==> src/rtl/muntjac_fetch_queue.sv <==
// Sequential instruction prefetcher feeding decode through a Depth-entry FIFO.
// One cache request outstanding; redirects flush the FIFO and discard stale responses.
package muntjac_fetch_pkg;

  typedef enum logic [2:0] {
    IF_PREFETCH     = 3'd0,
    IF_MISPREDICT   = 3'd1,
    IF_FENCE_I      = 3'd2,
    IF_SATP_CHANGED = 3'd3,
    IF_PROT_CHANGED = 3'd4
  } if_reason_e;

  typedef enum logic [3:0] {
    EXC_CAUSE_INSTR_ACCESS_FAULT = 4'd1,
    EXC_CAUSE_INSTR_PAGE_FAULT   = 4'd12
  } exc_cause_e;

  typedef struct packed {
    exc_cause_e  cause;
    logic [63:0] tval;
  } exception_t;

  typedef struct packed {
    logic [31:0] instr_word;
    logic [63:0] pc;
    if_reason_e  if_reason;
    logic        ex_valid;
    exception_t  exception;
  } fetched_instr_t;

endpackage

module muntjac_fetch_queue
  import muntjac_fetch_pkg::*;
#(
  parameter int unsigned     XLEN    = 64,
  parameter int unsigned     Depth   = 4,
  parameter logic [XLEN-1:0] ResetPc = '0
) (
  input  logic            clk_i,
  input  logic            rst_ni,

  input  logic            redirect_valid_i,
  input  logic [XLEN-1:0] redirect_pc_i,
  input  if_reason_e      redirect_reason_i,

  output logic            req_valid_o,
  output logic [XLEN-1:0] req_pc_o,
  output if_reason_e      req_reason_o,

  input  logic            resp_valid_i,
  input  logic [31:0]     resp_instr_i,
  input  logic            resp_exception_i,
  input  logic            resp_exception_plus2_i,

  output logic            deq_valid_o,
  input  logic            deq_ready_i,
  output fetched_instr_t  deq_instr_o
);

  localparam int unsigned PtrW = $clog2(Depth);
  localparam int unsigned CntW = PtrW + 1;
  localparam logic [XLEN-1:0] ResetPcAligned = ResetPc & ~XLEN'(1);

  typedef enum logic [1:0] {IDLE, WAIT, HALT} state_e;

  state_e          state_q, state_d;
  logic            started_q;
  logic            pend_valid_q, pend_valid_d;
  logic [XLEN-1:0] pend_pc_q, pend_pc_d;
  if_reason_e      pend_reason_q, pend_reason_d;
  logic            stale_q, stale_d;
  logic [XLEN-1:0] inflight_pc_q, inflight_pc_d;
  if_reason_e      inflight_reason_q, inflight_reason_d;
  logic [XLEN-1:0] next_pc_q, next_pc_d;

  fetched_instr_t  mem_q [Depth];
  logic [PtrW-1:0] wr_ptr_q, wr_ptr_d;
  logic [PtrW-1:0] rd_ptr_q, rd_ptr_d;
  logic [CntW-1:0] count_q, count_d;
  fetched_instr_t  head_q, head_d;
  logic            head_vld_q, head_vld_d;

  logic            resp_fresh, resp_stale, enq, deq;
  logic [CntW-1:0] occ, count_after_deq;
  logic            has_room;
  logic [XLEN-1:0] npc_word, seq_pc;
  fetched_instr_t  enq_entry;
  logic            issue;
  logic [XLEN-1:0] issue_pc;
  if_reason_e      issue_reason;

  // A response racing a redirect belongs to the old stream and is discarded.
  assign resp_fresh = resp_valid_i && (state_q == WAIT) && !stale_q && !redirect_valid_i;
  assign resp_stale = resp_valid_i && (state_q == WAIT) &&  stale_q && !redirect_valid_i;
  assign enq        = resp_fresh;
  assign deq        = head_vld_q && deq_ready_i;

  // Slot reservation ignores a same-cycle dequeue so the FIFO can never overflow.
  assign occ      = count_q + CntW'(enq);
  assign has_room = occ < CntW'(Depth);

  assign npc_word = {inflight_pc_q[XLEN-1:2], 2'b00} + XLEN'(4);
  assign seq_pc   = (resp_instr_i[1:0] == 2'b11) ? inflight_pc_q + XLEN'(4)
                                                 : inflight_pc_q + XLEN'(2);

  always_comb begin
    enq_entry                 = '0;
    enq_entry.instr_word      = resp_instr_i;
    enq_entry.pc              = 64'(inflight_pc_q);
    enq_entry.if_reason       = inflight_reason_q;
    enq_entry.ex_valid        = resp_exception_i;
    enq_entry.exception.cause = EXC_CAUSE_INSTR_PAGE_FAULT;
    enq_entry.exception.tval  = resp_exception_plus2_i ? 64'(npc_word) : 64'(inflight_pc_q);
  end

  always_comb begin
    state_d           = state_q;
    pend_valid_d      = pend_valid_q;
    pend_pc_d         = pend_pc_q;
    pend_reason_d     = pend_reason_q;
    stale_d           = stale_q;
    inflight_pc_d     = inflight_pc_q;
    inflight_reason_d = inflight_reason_q;
    next_pc_d         = next_pc_q;
    issue             = 1'b0;
    issue_pc          = '0;
    issue_reason      = IF_PREFETCH;

    if (redirect_valid_i) begin
      pend_valid_d  = 1'b1;
      pend_pc_d     = redirect_pc_i & ~XLEN'(1);
      pend_reason_d = redirect_reason_i;
      if (state_q == WAIT && !resp_valid_i) begin
        stale_d = 1'b1;
      end else begin
        state_d = IDLE;
        stale_d = 1'b0;
      end
    end else if (started_q) begin
      case (state_q)
        IDLE: begin
          if (has_room) begin
            issue = 1'b1;
            if (pend_valid_q) begin
              issue_pc     = pend_pc_q;
              issue_reason = pend_reason_q;
              pend_valid_d = 1'b0;
            end else begin
              issue_pc     = next_pc_q;
              issue_reason = IF_PREFETCH;
            end
          end
        end
        WAIT: begin
          if (resp_stale) begin
            stale_d = 1'b0;
            if (pend_valid_q) begin
              issue        = 1'b1;
              issue_pc     = pend_pc_q;
              issue_reason = pend_reason_q;
              pend_valid_d = 1'b0;
            end else begin
              state_d = IDLE;
            end
          end else if (resp_fresh) begin
            next_pc_d = seq_pc;
            if (resp_exception_i) begin
              state_d = HALT;
            end else if (has_room) begin
              issue        = 1'b1;
              issue_pc     = seq_pc;
              issue_reason = IF_PREFETCH;
            end else begin
              state_d = IDLE;
            end
          end
        end
        default: ;
      endcase
    end

    if (issue) begin
      state_d           = WAIT;
      inflight_pc_d     = issue_pc;
      inflight_reason_d = issue_reason;
    end
  end

  assign req_valid_o  = issue;
  assign req_pc_o     = issue_pc;
  assign req_reason_o = issue_reason;

  always_comb begin
    count_after_deq = count_q - CntW'(deq);
    if (redirect_valid_i) begin
      wr_ptr_d = '0;
      rd_ptr_d = '0;
      count_d  = '0;
    end else begin
      wr_ptr_d = wr_ptr_q + PtrW'(enq);
      rd_ptr_d = rd_ptr_q + PtrW'(deq);
      count_d  = count_after_deq + CntW'(enq);
    end
    // The head register bypasses the array when the new entry lands straight at the head.
    head_vld_d = (count_d != '0);
    if (!head_vld_d) begin
      head_d = '0;
    end else if (enq && count_after_deq == '0) begin
      head_d = enq_entry;
    end else begin
      head_d = mem_q[rd_ptr_d];
    end
  end

  assign deq_valid_o = head_vld_q;
  assign deq_instr_o = head_q;

  always_ff @(posedge clk_i) begin
    if (enq) begin
      mem_q[wr_ptr_q] <= enq_entry;
    end
  end

  always_ff @(posedge clk_i or negedge rst_ni) begin
    if (!rst_ni) begin
      state_q           <= IDLE;
      started_q         <= 1'b0;
      pend_valid_q      <= 1'b1;
      pend_pc_q         <= ResetPcAligned;
      pend_reason_q     <= IF_FENCE_I;
      stale_q           <= 1'b0;
      inflight_pc_q     <= '0;
      inflight_reason_q <= IF_PREFETCH;
      next_pc_q         <= '0;
      wr_ptr_q          <= '0;
      rd_ptr_q          <= '0;
      count_q           <= '0;
      head_q            <= '0;
      head_vld_q        <= 1'b0;
    end else begin
      state_q           <= state_d;
      started_q         <= 1'b1;
      pend_valid_q      <= pend_valid_d;
      pend_pc_q         <= pend_pc_d;
      pend_reason_q     <= pend_reason_d;
      stale_q           <= stale_d;
      inflight_pc_q     <= inflight_pc_d;
      inflight_reason_q <= inflight_reason_d;
      next_pc_q         <= next_pc_d;
      wr_ptr_q          <= wr_ptr_d;
      rd_ptr_q          <= rd_ptr_d;
      count_q           <= count_d;
      head_q            <= head_d;
      head_vld_q        <= head_vld_d;
    end
  end

  // Stale responses are only ever owed while still in WAIT.
  resp_only_when_waiting: assert property (@(posedge clk_i) disable iff (!rst_ni)
    resp_valid_i |-> state_q == WAIT);

  count_bounded: assert property (@(posedge clk_i) disable iff (!rst_ni)
    count_q <= CntW'(Depth));

endmodule

==> config.mk <==
export PLATFORM = ihp-sg13g2
export DESIGN_NAME = muntjac_fetch_queue
export DESIGN_NICKNAME = d
export VERILOG_FILES = /design/src/rtl/muntjac_fetch_queue.sv
export SDC_FILE = /design/constraint.sdc
export NUM_CORES = 2
export LEC_CHECK = 0
export ABC_AREA = 1
export ABC_CLOCK_PERIOD_IN_PS = 2800
export BUFFER_PORTS_ARGS = -buffer_cell sg13g2_buf_4
export CORE_MARGIN = 25
export CORE_UTILIZATION = 60
export CTS_CLUSTER_DIAMETER = 30
export DETAILED_ROUTE_END_ITERATION = 8
export PLACE_DENSITY = 0.82
export SYNTH_ARGS = -nofsm -noshare
export SYNTH_HDL_FRONTEND = slang
export SYNTH_SLANG_ARGS = --single-unit
==> constraint.sdc <==
create_clock -name clk_i -period 2.8 [get_ports clk_i]
set_input_delay 0.56 -clock clk_i [delete_from_list [all_inputs] [get_ports clk_i]]
set_output_delay 0.56 -clock clk_i [all_outputs]
set_load 0.01 [all_outputs]
==> After elaboration in Yosys (flattened, before gate mapping) <==
Memory sizes are Yosys's and may differ from the RTL's.
Cells that the tools add are included.
{ "op_classes": {"addsub": 8, "n_lt_le_gt_ge": 1, "eq_ne": 7, "n_mux": 52, "bitwise": 2, "n_reduce_logical": 25} }
{ "ops": {"columns": ["cell", "n"], "rows": [
  ["$mux W64", 11],
  ["$mux W168", 2],
  ["$add A64 B3 Y64 const B", 2],
  ["$pmux W64 S2", 1],
  ["$add A64 B2 Y64 const B", 1],
  ["$mux W2", 12],
  ["$mux W3", 6],
  ["$mux W1", 17],
  ["$reduce_bool A3 Y1", 4],
  ["$ne A3 B3 Y1 const B", 3],
  ["$logic_and A1 B1 Y1", 8],
  ["$add A3 B1 Y3", 2],
  ["$pmux W3 S2", 1],
  ["$reduce_and A6 Y1", 1],
  ["$reduce_bool A2 Y1", 3],
  ["$ne A5 B5 Y1 const B", 1],
  ["$reduce_and A5 Y1", 1],
  ["$add A2 B1 Y2", 2],
  ["$ne A4 B4 Y1 const B", 1],
  ["$pmux W1 S2", 2],
  ["$reduce_and A4 Y1", 1],
  ["$reduce_bool A4 Y1", 1],
  ["$logic_not A1 Y1", 3],
  ["$logic_not A3 Y1", 1],
  ["other kinds (7)", 8]
]} }
{ "word_totals": {"regBits": 378, "ram_bits": 656, "inputBits": 106, "output_inout_bits": 237, "word_cells": 115, "memories": 1} }
{ "mem_list": {"columns": ["name", "words", "word_bits", "read_ports", "rd_ports_with_merged_regs", "wr", "line", "rtl"], "rows": [
  ["mem_q", 4, 164, 1, 0, 1, "77", "fetched_instr_t mem_q [Depth];"]
]} }

==> Logic depth before layout (Yosys ltp) <==
{ "logic_depth": {"depth_word": 15, "mapped_depth": 20, "depth_no_buf": 15} }

==> Worst setup path before layout <==
Ideal clock, no wire load.
{ "synth_timing": {"path_type": "input to output", "startpoint": "in redirect_valid_i", "endpoint": "out req_pc_o[2]", "t_arrival_ps": 1821, "required_ps": 2240, "slack_ps": 419, "path_stages": 20, "path_buffers": 6, "path_cell_list": "buf_4 inv_8 nand2_2 inv_1 nand2_2 buf_8 nor2_2 xnor2_1 nand2_2 nor2_2 buf_8 inv_4 nand3_1 nand2_2 buf_4 inv_4 buf_8 buf_8 nand2_2 inv_1"} }
{ "synth_between": {"elab_chain_cells": 11, "elab_cells_between_ends": 13, "cone_classes": "add/sub (1); order compare (1); mux (8); reduce/logical (3)"} }
{ "synth_lines": {"columns": ["element", "line", "rtl"], "rows": [
  ["start: declaration", "43", "input logic redirect_valid_i,"],
  ["$logic_not A1 Y1", "94, 95", null],
  ["$logic_and A1 B1 Y1", "94", "assign resp_fresh = resp_valid_i && (state_q == WAIT) && !stale_q && !redirect_valid_i;"],
  ["$add A3 B1 Y3", "100", "assign occ = count_q + CntW'(enq);"],
  ["$lt A3 B3 Y1", "101", "assign has_room = occ < CntW'(Depth);"],
  ["$mux W64", "170", "end else if (has_room) begin"],
  ["$mux W64", "168", "if (resp_exception_i) begin"],
  ["$mux W64", "166", "end else if (resp_fresh) begin"],
  ["$mux W64", "156", "if (resp_stale) begin"],
  ["$pmux W64 S2", "141", "case (state_q)"],
  ["$mux W64", "140", "end else if (started_q) begin"],
  ["$mux W64 (*)", "130", "if (redirect_valid_i) begin"],
  ["end: declaration", "48", "output logic [XLEN-1:0] req_pc_o,"]
]} }
Mark *: on every way between the ends. The rest lies on a longest branch, timed or not.

==> Final worst setup path <==
{ "layout_timing": {"startpoint": "reg state_q[1]", "endpoint": "reg inflight_pc_q[47]"} }
{ "layout_between": {"elab_chain_cells": 13, "elab_cells_between_ends": 24, "cone_classes": "add/sub (1); order compare (1); eq/ne (1); mux (15); reduce/logical (6)"} }
{ "layout_lines": {"columns": ["element", "line", "rtl"], "rows": [
  ["start: declaration", "67", "state_e state_q, state_d;"],
  ["start signal: assignment", "242", "state_q <= state_d;"],
  ["$eq A2 B1 Y1", "94, 95, 141", null],
  ["$logic_and A1 B1 Y1", "94, 95", null],
  ["$logic_and A1 B1 Y1 (2 in a row)", "94", null],
  ["$add A3 B1 Y3", "100", null],
  ["$lt A3 B3 Y1", "101", null],
  ["$mux W64 / $mux W1 (equally long branches)", "170, 143", null],
  ["$mux W64 / $mux W1 (equally long branches)", "168", null],
  ["$mux W64 / $mux W1 (equally long branches)", "166", null],
  ["$mux W64 / $mux W1 (equally long branches)", "156", null],
  ["$pmux W64 S2 / $pmux W1 S2 (equally long branches)", "141", null],
  ["$mux W64 / $mux W1 (equally long branches)", "140", null],
  ["$mux W64 / $mux W1 (equally long branches)", "130", null],
  ["end signal: assignment", "248", "inflight_pc_q <= inflight_pc_d;"],
  ["end: declaration", "73", "logic [XLEN-1:0] inflight_pc_q, inflight_pc_d;"]
]} }
Parallel ways exist; a longest one is shown, timed or not.
A chain may end at the register's enable or synchronous reset.

==> out/results.md <==
### Outcome
- result of the run: complete, but fails checks
- violated checks: fanout limit, setup timing

### Clock network
- Root Buffer Master: buf_16
- CTS tree: done
- Worst-path clk slew: 20 ps
- latest clock arrival within the worst-skew pair: 420 ps
- clock sinks: 1030
- number of buffers inserted during clock tree synthesis: 334
- H-Tree Depth: 6
- Longest Clk Path Bufs: 4

### Worst setup path
- CP startpoint kind: register
- CP max stage cell: dfrbpq_2
- critical-path maximum fanout: 7
- Critical Path AT: 3220 ps
- max incr delay on CP: 200 ps
- type of the worst setup path: reg -> reg
- data required time at the worst endpoint: 3100 ps
- cell mode on critical path: buf_1
- Setup crit end kind: register

### Routing
- Metal2 routed wirelength after detailed routing: 122000 um
- length of the first detailed-routing pass in iterations: 6
- detailed-route wire length: 263000 um
- detailed-route vias per instance: 6.79
- Final ANT Viol Nets: 0
- post-DR wirelength/cell: 35.4 um
- total number of vias: 50.5k
- Metal4 WL: 37900 um
- Top Metal Used: Metal5
- Post-route DRC: 0
- Detailed Route Iter0 Violations: 5389
- Metal3 layer wire length in the routed design: 101000 um

### STA
- setup slack after layout: -121 ps
- final-layout setup total negative slack: -1650 ps
- worst slack on hold paths: 284 ps
- final clock skew: 19.0 ps
- max-fanout violation count: 1
- min Tclk post-route: 2920 ps
- Final setup violation count: 42
- maximum achievable frequency: 0.342 GHz
- RSZ-0062 raised after global routing: true
- final hold violation count: 0
- Slew @ Worst Pin: 579 ps
- part of the cycle the worst path needs: 104%
- headroom to the max-slew limit: 76.9%
- Pins Over Slew Limit: 0

### GRT
- antenna violations before repair: 3
- wire length of the first global-routing pass: 350000 um
- maximum number of pins on one net before global-route repair: 17
- vias in the first global route: 45.1k
- Global Route Usage Sum: 15.5%
- total grt overflow: 0

### Floorplanning
- tapcell count: 0
- Initial Utilization: 60.6%
- I/O pin total: 343
- vertical die dimension: 439 um
- area inside the core boundary: 150000 sq um
- die width: 439 um
- die area: 193000 sq um
- number of placement rows: 102

### Layout
- most frequent cells in the layout: 1012 x dfrbpq_1, 888 x nand2_1, 739 x buf_1
- area of combinational cells with multiple inputs: 34100 sq um
- Antenna diodes: 0
- share of final-layout standard cells stronger than drive strength 1: 16.3%
- # nets final: 7379
- count of placed standard cells in the final layout, fillers left out: 7439
- Fillers: 4586
- final instance area: 122000 sq um
- area grow syn2layout: 34.4%
- combined flip-flop and latch cell area: 50500 sq um
- most common cell after layout, fill and taps aside: dfrbpq_1

### Synthesis
- library cell with the largest summed area after synthesis: dfrbpq_1
- Post-Syn Area: 90800 sq um
- post-synthesis sequential element count: 1030
- number of cells produced by synthesis: 5527
- Synth Area per Inst: 16.4 sq um
- Yosys warning count: 1
- area share of the largest cell type after synthesis: 55.6%
- Yosys cell types: 34
- top post-synthesis cells by area: dfrbpq_1 56%, nand2_1 7.4%, o21ai_1 7.0%
- register area share after synthesis: 55.6%

### Placed design
- number of port buffers: 339
- number of instances in the placed design: 6776
- Post-DP HPWL: 165000 um
- placed standard-cell area: 102000 sq um
- final weighted congestion of routability-driven global placement: 0.578

### Power
- Leakage Power: 3040 nW
- maximum ir drop on the vdd rail: 30.5 mV
- ratio of total power to cell area: 516 nW/um^2

### Hold path
- Hold WC Path Type: reg -> reg

### Run
- number of max-cap violations: 0

## registers in the layout, summed over array words and instances (netlist names)
signal             count
wr_ptr_q               2
inflight_pc_q         64
started_q              1
pend_valid_q           1
stale_q                1
rd_ptr_q               2
pend_reason_q          3
mem_q                656
count_q                3
next_pc_q             64
state_q                2
pend_pc_q             63
deq_instr_o          165
inflight_reason_q      3
## worst max-delay path, delay by kind of cell (launching register included)
| family | cells | cell delay, ps |
|---|---|---|
| DFF | 1 | 200 |
| and+or+nand+nor | 6 | 620 |
| AOI/OAI and AO/OA | 1 | 140 |
| buffers and inverters | 21 | 1830 |
## final timing paths
check,startpoint,endpoint,slack [ps],cells past startpoint
min in group asynchronous,rst_ni,deq_instr_o[6],560,2
worst max-delay path,state_q[1],inflight_pc_q[47],-120,28
worst min register to register,mem_q[3][93],mem_q[3][93],280,2
worst max register to register,state_q[1],inflight_pc_q[47],-120,28
worst min-delay path,mem_q[3][93],mem_q[3][93],280,2
max in group asynchronous,rst_ni,inflight_pc_q[61],1420,5
## metal layers
metal	GRT usage (%)	up-vias
Metal5	0.0371	-
Metal4	2.30	279
Metal3	22.6	4474
Metal2	39.0	23700
Metal1	-	22100
## final cells by class
class	count	area share (%)
timing repair buffer	1239	10.7
inverter	379	1.88
tie	659	3.92
clock inverter	129	0.732
clock buffer	373	13.4
multi-input combinational	3630	28.0
sequential	1030	41.4
## report_power, final
part	internal [W]	switching [W]	total (W)
Combinational	0.00416	0.00702	0.0112
Clock	0.0189	0.00704	0.0259
Sequential	0.0244	0.00148	0.0259
Total	0.0474	0.0155	0.0630
## cells by family (layout without fill, tap and decap cells)
family,after synthesis,in the layout,share of synthesized area [%]
and+or+nand+nor,2056,2056,18.2
AOI/OAI and AO/OA,1299,1299,13.7
DFF,1030,1030,55.6
buffers and inverters,865,2120,7.28
muxes,193,193,3.86
xor gates and xnor gates,82,82,1.31
other,2,659,0.0160
## through the flow
stage                     power (W)  util (%)  worst slack (ps)
after global placement       0.0352      68.1              3.02
after CTS                    0.0615      80.0             -11.8
after global routing         0.0644      81.5              -261
final                        0.0630      81.5              -121
after detailed placement     0.0355      68.1             -85.1
after floorplan              0.0313         -               419
## cells in the mapped netlist
master / number
nor3_1: 45
xnor2_1: 79
nor2_1: 386
mux2_1: 193
nand2b_1: 277
xor2_1: 3
inv_2: 8
nand2_1: 924
nand2_2: 58
buf_4: 26
nor3_2: 6
nor4_1: 6
a21oi_1: 451
nand4_1: 11
inv_1: 365
a221oi_1: 111
nor2b_1: 13
buf_1: 301
inv_4: 4
dfrbpq_1: 1030
nor2b_2: 3
a21oi_2: 2
nand3b_1: 7
buf_8: 33
nand3_1: 298
and2_1: 3
a22oi_1: 15
o21ai_1: 705
tiehi: 1
buf_2: 126
inv_8: 2
a21o_1: 15
nor2_2: 19
tielo: 1
## repair_timing
action                     4_1_cts  5_1_grt
pin swaps                       15       81
setup endpoints to repair       67       67
hold buffers                     0        0
setup buffers                   28      135
gates resized for setup         80      235
cloned                           0        0
(Power assumes the default switching activity.)
